--- config.mk ---
export PLATFORM = ihp-sg13g2
export DESIGN_NAME = ascon_hash_ctrl
export DESIGN_NICKNAME = d
export VERILOG_FILES = /design/src/rtl/ascon_hash_ctrl.sv
export SDC_FILE = /design/constraint.sdc
export NUM_CORES = 1
export LEC_CHECK = 0
export ABC_AREA = 1
export BUFFER_PORTS_ARGS = -buffer_cell sg13g2_buf_2
export CORE_MARGIN = 18
export CORE_UTILIZATION = 30
export CTS_CLUSTER_SIZE = 5
export DETAILED_ROUTE_END_ITERATION = 8
export PLACE_DENSITY = 0.74
export RECOVER_POWER = 50
export SYNTH_ARGS = -nofsm -noshare
export SYNTH_HDL_FRONTEND = slang
export SYNTH_SLANG_ARGS = --single-unit
--- constraint.sdc ---
create_clock -name clk -period 1.8 [get_ports clk]
set_input_delay 0.45 -clock clk [delete_from_list [all_inputs] [get_ports clk]]
set_output_delay 0.45 -clock clk [all_outputs]
set_load 0.01 [all_outputs]
--- src/rtl/ascon_hash_ctrl.sv ---
// Ascon-Hash256 sequencer: drives one ascon_core through IV load, absorb, pad and squeeze.
// Message beats stream into S0; the 256-bit digest leaves as four 64-bit words.
module ascon_hash_ctrl #(
    parameter logic [63:0] IV = 64'h0000_0801_00CC_0002
) (
    input  logic        clk,
    input  logic        rst,
    input  logic        msg_valid_i,
    output logic        msg_ready_o,
    input  logic [63:0] msg_data_i,
    input  logic        msg_last_i,
    input  logic [3:0]  msg_bytes_i,
    output logic        hash_valid_o,
    input  logic        hash_ready_i,
    output logic [63:0] hash_data_o,
    output logic        hash_last_o,
    output logic        core_start_o,
    output logic        core_rnd_cfg_o,
    output logic [2:0]  core_sel_o,
    output logic [63:0] core_wdata_o,
    output logic        core_we_o,
    output logic        core_xor_o,
    input  logic [63:0] core_rdata_i,
    input  logic        core_ready_i
);
    typedef enum logic [2:0] {
        S_IDLE, S_LOAD, S_START, S_WAIT, S_ABSORB, S_PAD, S_SQUEEZE
    } state_t;

    state_t      state_q, state_d, ctx_q, ctx_d;
    logic [2:0]  cnt_q, cnt_d;
    logic [1:0]  wcnt_q, wcnt_d;
    logic        msg_ready_q, msg_ready_d;
    logic        hash_valid_q, hash_valid_d;
    logic        hash_last_q, hash_last_d;
    logic        start_q, start_d;
    logic        msg_hs, hash_hs;
    logic [3:0]  nbytes;
    logic [5:0]  pad_sh;
    logic [63:0] pad_bit, blk;

    assign msg_hs  = msg_valid_i && msg_ready_q;
    assign hash_hs = hash_valid_q && hash_ready_i;

    // Partial last beat: keep the valid bytes, put the 0x01 pad byte right after them.
    always_comb begin
        nbytes  = (msg_bytes_i > 4'd8) ? 4'd8 : msg_bytes_i;
        pad_sh  = {nbytes[2:0], 3'b000};
        pad_bit = 64'h1 << pad_sh;
        if (!msg_last_i || nbytes == 4'd8) blk = msg_data_i;
        else blk = (msg_data_i & (pad_bit - 64'h1)) | pad_bit;
    end

    always_comb begin
        state_d = state_q;
        ctx_d   = ctx_q;
        cnt_d   = cnt_q;
        wcnt_d  = wcnt_q;
        case (state_q)
            S_IDLE: begin
                if (msg_valid_i) begin
                    state_d = S_LOAD;
                    cnt_d   = 3'd0;
                end
            end
            S_LOAD: begin
                if (cnt_q == 3'd4) begin
                    cnt_d   = 3'd0;
                    state_d = S_START;
                    ctx_d   = S_ABSORB;
                end else begin
                    cnt_d = cnt_q + 3'd1;
                end
            end
            S_START: state_d = S_WAIT;
            S_WAIT: begin
                if (core_ready_i) state_d = ctx_q;
            end
            S_ABSORB: begin
                if (msg_hs) begin
                    state_d = S_START;
                    if (!msg_last_i)         ctx_d = S_ABSORB;
                    else if (nbytes == 4'd8) ctx_d = S_PAD;
                    else                     ctx_d = S_SQUEEZE;
                end
            end
            S_PAD: begin
                state_d = S_START;
                ctx_d   = S_SQUEEZE;
            end
            S_SQUEEZE: begin
                if (hash_hs) begin
                    if (wcnt_q == 2'd3) begin
                        wcnt_d  = 2'd0;
                        state_d = S_IDLE;
                    end else begin
                        wcnt_d  = wcnt_q + 2'd1;
                        state_d = S_START;
                        ctx_d   = S_SQUEEZE;
                    end
                end
            end
            default: state_d = S_IDLE;
        endcase
        msg_ready_d  = (state_d == S_ABSORB);
        hash_valid_d = (state_d == S_SQUEEZE);
        hash_last_d  = (state_d == S_SQUEEZE) && (wcnt_d == 2'd3);
        start_d      = (state_d == S_START);
    end

    // Write port is decoded from state so the absorb XOR lands in the handshake cycle itself.
    always_comb begin
        core_we_o    = 1'b0;
        core_xor_o   = 1'b0;
        core_sel_o   = 3'd0;
        core_wdata_o = 64'd0;
        case (state_q)
            S_LOAD: begin
                core_we_o    = 1'b1;
                core_sel_o   = cnt_q;
                core_wdata_o = (cnt_q == 3'd0) ? IV : 64'd0;
            end
            S_ABSORB: begin
                if (msg_hs) begin
                    core_we_o    = 1'b1;
                    core_xor_o   = 1'b1;
                    core_wdata_o = blk;
                end
            end
            S_PAD: begin
                core_we_o    = 1'b1;
                core_xor_o   = 1'b1;
                core_wdata_o = 64'h1;
            end
            default: ;
        endcase
    end

    always_ff @(posedge clk or posedge rst) begin
        if (rst) begin
            state_q      <= S_IDLE;
            ctx_q        <= S_ABSORB;
            cnt_q        <= 3'd0;
            wcnt_q       <= 2'd0;
            msg_ready_q  <= 1'b0;
            hash_valid_q <= 1'b0;
            hash_last_q  <= 1'b0;
            start_q      <= 1'b0;
        end else begin
            state_q      <= state_d;
            ctx_q        <= ctx_d;
            cnt_q        <= cnt_d;
            wcnt_q       <= wcnt_d;
            msg_ready_q  <= msg_ready_d;
            hash_valid_q <= hash_valid_d;
            hash_last_q  <= hash_last_d;
            start_q      <= start_d;
        end
    end

    assign msg_ready_o    = msg_ready_q;
    assign hash_valid_o   = hash_valid_q;
    assign hash_last_o    = hash_last_q;
    assign hash_data_o    = hash_valid_q ? core_rdata_i : 64'd0;
    assign core_start_o   = start_q;
    assign core_rnd_cfg_o = 1'b1;
endmodule

### Word level (Yosys, flattened, before mapping)

Cells that the tools add are included.

| operators by class | value |
|---|---|
| add/sub/neg operators | 3 |
| magnitude comparators | 1 |
| eq/ne operators | 18 |
| shifts and indexed selects | 1 |
| mux-type cells | 30 |
| bitwise gates (word level) | 2 |
| reductions and logical operators | 12 |

Operators by type and width:

| operator | count |
|---|---|
| $mux W64 | 3 |
| $pmux W64 S3 | 1 |
| $and A64 B64 Y64 | 1 |
| $or A64 B64 Y64 | 1 |
| $shl A1 B6 Y64 const A | 1 |
| $sub A64 B1 Y64 const B | 1 |
| $mux W44 | 1 |
| $mux W3 | 12 |
| $pmux W3 S7 | 1 |
| $eq A3 B3 Y1 const B | 6 |
| $mux W2 | 6 |
| $pmux W3 S4 | 1 |
| $ne A2 B2 Y1 const B | 5 |
| $eq A3 B2 Y1 const B | 3 |
| $logic_not A3 Y1 | 2 |
| $pmux W3 S2 | 1 |
| $reduce_and A5 Y1 | 1 |
| $eq A2 B2 Y1 const B | 2 |
| $eq A4 B4 Y1 const B | 1 |
| $gt A4 B4 Y1 const B | 1 |
| $mux W4 | 1 |
| $pmux W1 S2 | 2 |
| $reduce_bool A4 Y1 | 1 |
| $add A3 B1 Y3 const B | 1 |
| 9 further kinds | 11 |

| word-level totals | value |
|---|---|
| bits in registers | 15 |
| output and inout bits | 138 |
| word-level logic and storage cells | 75 |

### Depth between registers and ports, before layout

Gate-level depths: netlist (run 1).

| depth | value |
|---|---|
| depth after elaboration | 9 |
| gate-level depth with buffers | 9 |
| mapped depth without buffers | 9 |

### Worst setup path after synthesis (run 1)

No wires, ideal clock.

| timing path | value |
|---|---|
| path type | input-to-output |
| start point | in msg_last_i |
| end point | out core_wdata_o[40] |
| arrival | 1.087 ns |
| required time | 1.350 ns |
| path slack | 0.263 ns |
| cell stages on the path | 9 |
| path through | inv_2 > nor2_2 > nand2_1 > inv_1 > nor2_2 > o21ai_1 > buf_2 > nand2b_1 > o21ai_1 |

| on the way | value |
|---|---|
| cells in the longest elaborated chain, start to end | 5 |

Ends and longest elaborated chain:

| element | RTL line | RTL |
|---|---|---|
| from (decl) | 11 | `input logic msg_last_i,` |
| $logic_not A1 Y1 | n/a |  |
| $logic_or A1 B1 Y1 | 50 | `if (!msg_last_i \|\| nbytes == 4'd8) blk = msg_data_i;` |
| $mux W64 | 50 |  |
| $mux W64 | 124 | `if (msg_hs) begin` |
| $pmux W64 S3 | 117 | `case (state_q)` |
| to (decl) | 20 | `output logic [63:0] core_wdata_o,` |

No other way between the ends.

### Final worst setup path (run 1)

| timing path | value |
|---|---|
| start point | in msg_valid_i |
| end point | out core_wdata_o[44] |

| on the way | value |
|---|---|
| cells in the longest elaborated chain, start to end | 3 |

Ends and longest elaborated chain:

| element | RTL line | RTL |
|---|---|---|
| from (decl) | 8 | `input logic msg_valid_i,` |
| $logic_and A1 B1 Y1 | 42 | `assign msg_hs = msg_valid_i && msg_ready_q;` |
| $mux W64 | 124 |  |
| $pmux W64 S3 | 117 |  |

No other way between the ends.

==> results.sh, run 1 <==
export IMPL_htree_levels=1
export IMPL_fp_coreArea_sq_um=10500
export IMPL_vias_per_cell=4.66
export IMPL_dp_final_hpwl_microns=13900
export IMPL_num_fill_cells=702
export IMPL_cts_buffers=3
export IMPL_first_pass_iters=4
export IMPL_dr_first_iter_drc_count=145
export IMPL_syn_nets=480
export IMPL_clk_latency_ns=0.17
export IMPL_finalPower_uw=1330
export IMPL_diodes=0
export IMPL_leakagePower_uw=0.322
export IMPL_critPathArrivalTime_ns=1.28
export IMPL_yosysUniqueCellTypes=27
export IMPL_stdcell_area_sq_um=5750
export IMPL_fin_crit_sh=0.960
export IMPL_skew_ns=0.00526
export IMPL_maxCapViolCount=0
export IMPL_dieHeight_microns=139
export IMPL_grt_overflow_total=0
export IMPL_io_pin_count=276
export IMPL_wl_per_cell_microns=23.9
export IMPL_num_rows=27
export IMPL_layout_commonest_cell="buf_2"
export IMPL_finalWeightedCongestion=0.577
export IMPL_clk_transition_reported_paths_ns=0.04
export IMPL_area_growth_pct=79.4
export IMPL_antenna_left=0
export IMPL_drv_slew=0
export IMPL_dr_max_layer_used="Metal4"
export IMPL_port_buffer_count=274
export IMPL_cts_buffer_depth=2
export IMPL_max_freq_mhz=579
export IMPL_ys_flop_type="dfrbpq_1"
export IMPL_drc_errors=0
export IMPL_endpoint_kind="primary output"
export IMPL_final_layout_size_suffix_gt1_frac=0.389
export IMPL_synth_area_per_cell_sq_um=9.37
export IMPL_routed_wl_microns=15100
export IMPL_relSlewSlack=0.910
export IMPL_num_vias=2950
export IMPL_layout_nets=773
export IMPL_min_period_ns=1.73
export IMPL_worst_hold_path_type="register to register"
export IMPL_dieArea_sq_um=19400
export IMPL_initial_core_util=0.306
export IMPL_worst_slew_pin_slew_ns=0.226
export IMPL_cp_required_ns=1.35
export IMPL_cts_hold_buf=0
export IMPL_cts_tree="done"
export IMPL_antenna_found_initial=0
export IMPL_tap_cells=0
export IMPL_postPlaceCellArea_sq_um=5770
export IMPL_ys_warn_count=1
export IMPL_final_hold_violation_count=0
export IMPL_die_x_microns=139
export IMPL_drv_fanout=0
export IMPL_grt_pass1_wl_microns=21500
export IMPL_grt_max_degree=9
export IMPL_mostFrequentLayoutCells="buf_2 (225), inv_1 (94), nand2_1 (85)"
export IMPL_cp_max_fo=5
export IMPL_seq_area_frac_synth=0.214
export IMPL_synthCells=342
export IMPL_ys_ff_latch=14
export IMPL_syn_area_sq_um=3200
export IMPL_clock_sinks=14
export IMPL_grt_total_usage=0.0995
export IMPL_grt_pass1_vias=2900
export IMPL_p_per_area_nw_per_um2=231
export IMPL_metal4_length_microns=427
export IMPL_peakVddDrop_mv=4.96
export IMPL_crit_path_start_kind="input port"
export IMPL_clockRootBuffer="buf_4"
export IMPL_setup_viol=0
export IMPL_outcome="completed"
export IMPL_path_class="input port to primary output"
export IMPL_wl_metal3_microns=5780
export IMPL_drt_metal2_wl_microns=8900
[area by class of cell]
cell class / instances / area, sq um / area share
sequential: 14 / 686 / 0.119
multi-input combinational: 215 / 1860 / 0.323
inverter: 100 / 562 / 0.0978
clock buffer: 3 / 43.5 / 0.00757
timing repair buffer: 300 / 2590 / 0.451
tie: 1 / 7.26 / 0.00126
[cells in the mapped netlist (all sizes together), types with 2 or more instances]
master  number  area [sq um]
o21ai       14           127
nand2b       7          63.5
nand2       89           664
and3         7          88.9
nor3        13           132
and2         2          18.1
inv        100           559
nand3       14           127
nor2b       40           367
dfrbpq      14           686
a21oi        8          78.0
nor2        16           131
buf         12          90.7
[worst paths after layout]
check	to	slack (ns)	depth (start not counted)	startpoint
worst max-delay path	core_wdata_o[44]	0.07	9	msg_valid_i
worst min-delay path	ctx_q[0]$_DFFE_PP0P_	0.29	2	ctx_q[0]$_DFFE_PP0P_
worst max register to register	ctx_q[1]$_DFFE_PP0P_	0.61	8	state_q[0]$_DFF_PP0_
worst min register to register	ctx_q[0]$_DFFE_PP0P_	0.29	2	ctx_q[0]$_DFFE_PP0P_
max in group asynchronous	cnt_q[2]$_DFFE_PP0P_	0.90	3	rst
min in group asynchronous	wcnt_q[0]$_DFF_PP0_	0.61	2	rst
[registers in the layout, indices dropped and copies added (netlist names)]
name	cells
cnt_q	3
state_q	3
ctx_q	2
wcnt_q	2
core_start_o	1
hash_last_o	1
hash_valid_o	1
msg_ready_o	1
[through the flow]
step	cells	utilization	setup TNS [ns]	hold slack [ns]	setup slack [ns]
detailed placement	627	0.550	0	0.282	0.0837
global placement	627	0.550	0	0.277	0.118
floorplan	342	-	0	0.266	0.263
CTS	630	0.554	0	0.296	0.0787
global route	633	0.548	-0.0206	0.316	-0.00744
finish	633	0.548	0	0.292	0.0726
[power by group]
group          switching (uW)  total, uW  internal, uW
Clock                    60.4        122          61.5
Sequential               55.8        585           529
Combinational             336        619           283
[kinds of logic after synthesis]
logic type	after synthesis	synth area share
and+or+nand+nor	190	0.504
AOI/OAI and AO/OA	23	0.0680
buffers and inverters	112	0.203
xor gates and xnor gates	2	0.00906
DFF	14	0.214
other	1	0.00227
[per-layer routing]
metal | global-route usage | up-vias
Metal1 | - | 1573
Metal2 | 0.269 | 1323
Metal3 | 0.144 | 54
Metal4 | 0.00121 | 0
Metal5 | 0 | -
[timing repair]
| action | CTS | global route |
|---|---|---|
| setup endpoints to repair | 0 | 13 |
| setup buffers | 0 | 3 |
| gates resized for setup | 0 | 3 |
[critical path, stage by stage]
cell and delay [ns]:
buf_2 0.06, nand2_1 0.09, nand2b_1 0.13, nor2_2 0.12
o21ai_1 0.07, buf_4 0.09, buf_2 0.07, nor2b_1 0.07
buf_2 0.11
(Power assumes the default switching activity.)
==> inputs of run 2 (changes only) <==
--- a/config.mk
+++ b/config.mk
@@ -7,11 +7,13 @@
 export LEC_CHECK = 0
 export ABC_AREA = 1
 export BUFFER_PORTS_ARGS = -buffer_cell sg13g2_buf_2
+export CELL_PAD_IN_SITES_DETAIL_PLACEMENT = 1
+export CELL_PAD_IN_SITES_GLOBAL_PLACEMENT = 1
 export CORE_MARGIN = 18
-export CORE_UTILIZATION = 30
+export CORE_UTILIZATION = 22
 export CTS_CLUSTER_SIZE = 5
 export DETAILED_ROUTE_END_ITERATION = 8
-export PLACE_DENSITY = 0.74
+export PLACE_DENSITY_LB_ADDON = 0.15
 export RECOVER_POWER = 50
 export SYNTH_ARGS = -nofsm -noshare
 export SYNTH_HDL_FRONTEND = slang
==> results.sh, run 2 (synthesis results as in run 1) <==
export IMPL_num_rows=31
export IMPL_tap_cells=0
export IMPL_final_layout_size_suffix_gt1_frac=0.392
export IMPL_max_freq_mhz=586
export IMPL_dieArea_sq_um=24600
export IMPL_worst_slew_pin_slew_ns=0.241
export IMPL_stdcell_area_sq_um=5750
export IMPL_path_class="input port to primary output"
export IMPL_grt_pass1_wl_microns=22400
export IMPL_clk_transition_reported_paths_ns=0.05
export IMPL_layout_nets=773
export IMPL_clk_latency_ns=0.18
export IMPL_initial_core_util=0.228
export IMPL_grt_max_degree=9
export IMPL_clockRootBuffer="buf_4"
export IMPL_min_delay_start="ctx_q[0]$_DFFE_PP0P_"
export IMPL_vias_per_cell=4.47
export IMPL_finalWeightedCongestion=0.601
export IMPL_skew_ns=0.000519
export IMPL_worst_hold_path_type="register to register"
export IMPL_wl_per_cell_microns=25.9
export IMPL_area_growth_pct=79.3
export IMPL_io_pin_count=276
export IMPL_fin_util=0.409
export IMPL_antenna_left=0
export IMPL_htree_levels=1
export IMPL_outcome="completed"
export IMPL_grt_pass1_vias=2927
export IMPL_startpoint="msg_last_i"
export IMPL_peakVddDrop_mv=5.15
export IMPL_cts_tree="done"
export IMPL_top_regs="cnt_q: 3 flops, state_q: 3 flops"
export IMPL_dieHeight_microns=157
export IMPL_p_per_area_nw_per_um2=233
export IMPL_cp_required_ns=1.35
export IMPL_relSlewSlack=0.904
export IMPL_first_pass_iters=4
export IMPL_mostFrequentLayoutCells="buf_2 (225), inv_1 (94), nand2_1 (85)"
export IMPL_endpoint_kind="primary output"
export IMPL_num_vias=2828
export IMPL_worst_slack_ns=0.0945
export IMPL_cts_hold_buf=0
export IMPL_drv_fanout=0
export IMPL_maxCapViolCount=0
export IMPL_postPlaceCellArea_sq_um=5770
export IMPL_diodes=0
export IMPL_crit_path_start_kind="input port"
export IMPL_min_period_ns=1.71
export IMPL_setup_viol=0
export IMPL_final_hold_violation_count=0
export IMPL_dp_slack_ns=0.0275
export IMPL_port_buffer_count=274
export IMPL_layout_commonest_cell="buf_2"
export IMPL_routed_wl_microns=16400
export IMPL_cts_buffers=3
export IMPL_fin_crit_sh=0.947
export IMPL_grt_total_usage=0.0828
export IMPL_leakagePower_uw=0.475
export IMPL_dr_first_iter_drc_count=86
export IMPL_drv_slew=0
export IMPL_fp_coreArea_sq_um=14100
export IMPL_clock_sinks=14
export IMPL_cts_buffer_depth=2
export IMPL_antenna_found_initial=0
export IMPL_worstReg2RegStart="state_q[1]$_DFF_PP0_"
export IMPL_drc_errors=0
export IMPL_grt_overflow_total=0
export IMPL_dp_final_hpwl_microns=15300
export IMPL_critPathArrivalTime_ns=1.26
export IMPL_cp_max_fo=8
export IMPL_die_x_microns=157
[run 2: cell count changes in the layout (fill, tap and decap cells not counted)]
| cell | delta |
|---|---|
| nor2_1 | -1 |
| inv_2 | +1 |
| inv_4 | -1 |
| dfrbpq_1 | -2 |
| nor3_1 | +1 |
| nor2_2 | +1 |
| dfrbpq_2 | +2 |
| nor3_2 | -1 |
[run 2: final cells by class]
cell class	instances	area, sq um
Fill cell	1233	8320
Timing Repair Buffer	300	2590
Multi-Input combinational cell	215	1850
Sequential cell	14	689
Inverter	100	559
Clock buffer	3	43.5
Tie cell	1	7.26
[run 2: path summary, 6_finish.rpt]
path                                    endpoint  slack, ns  cells after the start
min                         ctx_q[0]$_DFFE_PP0P_       0.29                      2
max in group asynchronous  msg_ready_o$_DFF_PP0_       0.87                      3
max reg2reg                 ctx_q[1]$_DFFE_PP0P_       0.58                      7
min in group asynchronous   state_q[0]$_DFF_PP0_       0.66                      2
min reg2reg                 ctx_q[0]$_DFFE_PP0P_       0.29                      2
max                              core_wdata_o[1]       0.09                     10
[run 2: worst max-delay path, stage by stage]
cell and delay (ns):
buf_2 0.06, inv_2 0.03, nor2_2 0.06, buf_2 0.11, inv_4 0.04, nor3_2 0.15
nand2_2 0.09, nand2_2 0.10, o21ai_1 0.08, buf_2 0.10
[run 2: repair_timing]
item / 4_1_cts / 5_1_grt
gates resized for setup: 1 / 6
setup buffers: 0 / 4
pin swaps: 0 / 2
endpoints found under the setup margin: 5 / 28
[run 2: metrics by stage]
stage          setup TNS (ns)  instances  hold slack, ns  total power, uW
2_1_floorplan               0        342           0.266              916
3_3_place_gp                0        626           0.281             1230
3_5_place_dp                0        626           0.283             1240
4_1_cts                     0        629           0.298             1370
5_1_grt             -0.000760        633           0.316             1440
6_report                    0        633           0.292             1340
[run 2: power breakdown]
part           switching (uW)  internal (uW)
clock                    66.3           61.6
sequential               56.4            533
combinational             337            283
total                     459            878
[run 2: routing by layer]
layer | track usage | wire [microns] | up-vias
Metal2 | 0.191 | 8120 | 1233
Metal5 | 0 | 0 | -
Metal1 | - | - | 1573
Metal4 | 0 | 200 | 0
Metal3 | 0.144 | 8060 | 22
==> inputs of run 3 (changes only) <==
--- a/config.mk
+++ b/config.mk
@@ -7,6 +7,7 @@
 export LEC_CHECK = 0
 export ABC_AREA = 1
 export BUFFER_PORTS_ARGS = -buffer_cell sg13g2_buf_2
+export CAP_MARGIN = 20
 export CELL_PAD_IN_SITES_DETAIL_PLACEMENT = 1
 export CELL_PAD_IN_SITES_GLOBAL_PLACEMENT = 1
 export CORE_MARGIN = 18
@@ -14,7 +15,7 @@
 export CTS_CLUSTER_SIZE = 5
 export DETAILED_ROUTE_END_ITERATION = 8
 export PLACE_DENSITY_LB_ADDON = 0.15
-export RECOVER_POWER = 50
+export RECOVER_POWER = 25
 export SYNTH_ARGS = -nofsm -noshare
 export SYNTH_HDL_FRONTEND = slang
 export SYNTH_SLANG_ARGS = --single-unit
==> results.sh, run 3 (synthesis results as in run 1) <==
export IMPL_metal4_length_microns=78
export IMPL_grt_total_usage=0.0828
export IMPL_clk_latency_ns=0.18
export IMPL_antenna_found_initial=0
export IMPL_final_layout_size_suffix_gt1_frac=0.452
export IMPL_finalWeightedCongestion=0.601
export IMPL_mostFrequentLayoutCells="buf_2 (263), inv_1 (94), nand2_1 (85)"
export IMPL_grt_overflow_total=0
export IMPL_drt_metal2_wl_microns=8250
export IMPL_initial_core_util=0.228
export IMPL_dieArea_sq_um=24600
export IMPL_top_regs="cnt_q: 3 flops, state_q: 3 flops"
export IMPL_drc_errors=0
export IMPL_worstPathCellList="buf_2 -> nand2_1 -> nand2b_1 -> nor2_2 -> inv_2 -> buf_4 -> buf_2 -> nor2b_1 -> buf_2"
export IMPL_min_delay_start="ctx_q[0]$_DFFE_PP0P_"
export IMPL_num_fill_cells=1210
export IMPL_cts_tree="done"
export IMPL_htree_levels=1
export IMPL_finalPower_uw=1350
export IMPL_min_to="ctx_q[0]$_DFFE_PP0P_"
export IMPL_reg2regPathDepth=7
export IMPL_outcome="completed"
export IMPL_critPathMaxStageDelay_ns=0.14
export IMPL_fp_coreArea_sq_um=14100
export IMPL_drv_fanout=0
export IMPL_crit_path_start_kind="input port"
export IMPL_metal2_usage=0.191
export IMPL_cp_required_ns=1.35
export IMPL_clockRootBuffer="buf_4"
export IMPL_wl_per_cell_microns=26.0
export IMPL_grt_max_degree=9
export IMPL_p_per_area_nw_per_um2=232
export IMPL_wl_metal3_microns=8120
export IMPL_die_x_microns=157
export IMPL_relSlewSlack=0.904
export IMPL_endpoint_kind="primary output"
export IMPL_io_pin_count=276
export IMPL_vias_per_cell=4.45
export IMPL_drv_slew=0
export IMPL_grt_pass1_wl_microns=22400
export IMPL_path_class="input port to primary output"
export IMPL_startpoint="msg_valid_i"
export IMPL_regToRegSetupSlack_ns=0.58
export IMPL_crit_top_cell="buf_2"
export IMPL_globalRoutemetal4Util=0
export IMPL_seqCellArea_sq_um=689
export IMPL_routed_wl_microns=16500
export IMPL_antenna_left=0
export IMPL_num_vias=2816
export IMPL_tap_cells=0
export IMPL_critPathArrivalTime_ns=1.26
export IMPL_skew_ns=0.000903
export IMPL_path_delay_family="buffers and inverters"
export IMPL_first_pass_iters=4
export IMPL_dp_final_hpwl_microns=15300
export IMPL_whs_path_depth=2
export IMPL_grt_busiest_layer="Metal2"
export IMPL_layout_nets=773
export IMPL_grtUsagemetal3=0.144
export IMPL_area_growth_pct=81.5
export IMPL_fin_crit_sh=0.949
export IMPL_peakVddDrop_mv=5.44
export IMPL_worst_hold_path_type="register to register"
export IMPL_slowest_stage="nand2b_1"
export IMPL_clock_sinks=14
export IMPL_leakagePower_uw=0.476
export IMPL_min_period_ns=1.71
export IMPL_maxCapViolCount=0
export IMPL_cts_buffer_depth=2
export IMPL_grt_pass1_vias=2927
export IMPL_multiInputGateArea_sq_um=1850
export IMPL_worst_slew_pin_slew_ns=0.241
export IMPL_dieHeight_microns=157
export IMPL_diodes=0
export IMPL_dp_slack_ns=0.0275
export IMPL_setup_viol=0
export IMPL_dr_first_iter_drc_count=93
export IMPL_max_freq_mhz=586
export IMPL_clk_transition_reported_paths_ns=0.05
export IMPL_cp_max_fo=8
export IMPL_worst_slack_ns=0.0921
export IMPL_final_hold_violation_count=0
export IMPL_cts_buffers=3
export IMPL_num_rows=31
export IMPL_cts_hold_buf=0
export IMPL_cp_num_buf_inv=5
export IMPL_layout_commonest_cell="buf_2"
export IMPL_port_buffer_count=274
export IMPL_worstReg2RegStart="state_q[1]$_DFF_PP0_"
export IMPL_r2r_end="ctx_q[1]$_DFFE_PP0P_"
[run 3: where the power goes]
| group | switching (uW) | internal (uW) |
|---|---|---|
| logic | 339 | 292 |
| clock network | 66.0 | 61.6 |
| registers | 56.6 | 533 |
| total | 461 | 887 |
[run 3: what timing repair did]
| action | CTS | global route |
|---|---|---|
| setup endpoints to repair | 5 | 28 |
| setup buffers | 0 | 4 |
| resized for setup | 1 | 6 |
| pin swaps | 0 | 2 |
| gates cloned | 0 | 0 |
[run 3: how the worst max path moves through the flow]
| stage | to | slack [ns] | depth (start not counted) |
|---|---|---|---|
| 3_5_place_dp | core_wdata_o[27] | 0.03 | 9 |
| 2_1_floorplan | core_wdata_o[40] | 0.26 | 9 |
| 3_3_place_gp | core_wdata_o[33] | 0.09 | 9 |
| 4_1_cts | core_wdata_o[27] | 0.03 | 8 |
| 5_1_grt | core_wdata_o[27] | -0.0008 | 8 |
| 6_report | core_wdata_o[27] | 0.09 | 9 |
[run 3: area by class of cell]
type,count,share of cell area
flip-flops and latches,14,0.119
repair buffers,300,0.458
multi-input cells,215,0.319
clock buffers,3,0.00749
tie cells,1,0.00125
inverters,100,0.0961
[run 3: per-layer routing]
layer,vias up,share of wire
Metal1,1573,-
Metal2,1235,0.50
Metal3,8,0.49
Metal4,0,0.0047
Metal5,-,0
[run 3: per-stage QoR]
| stage | hold WS (ns) | cell area (sq um) | std cells | utilization | setup TNS [ns] |
|---|---|---|---|---|---|
| final | 0.292 | 5820 | 633 | 0.414 | 0 |
| after global routing | 0.316 | 5820 | 633 | 0.414 | -0.000760 |
| after CTS | 0.298 | 5810 | 629 | 0.413 | 0 |
| after detailed placement | 0.283 | 5770 | 626 | 0.410 | 0 |
| after global placement | 0.281 | 5770 | 626 | 0.410 | 0 |
| after floorplan | 0.266 | 3200 | 342 | - | 0 |
[run 3: worst register-to-register path, stage delays in order (launching register included)]
cell and delay, ns:
dfrbpq_1 0.26, inv_1 0.09, nand3_1 0.08, nor2b_1 0.18
nand3_1 0.27, nand2_1 0.13, nand2_1 0.07, nand2_1 0.03
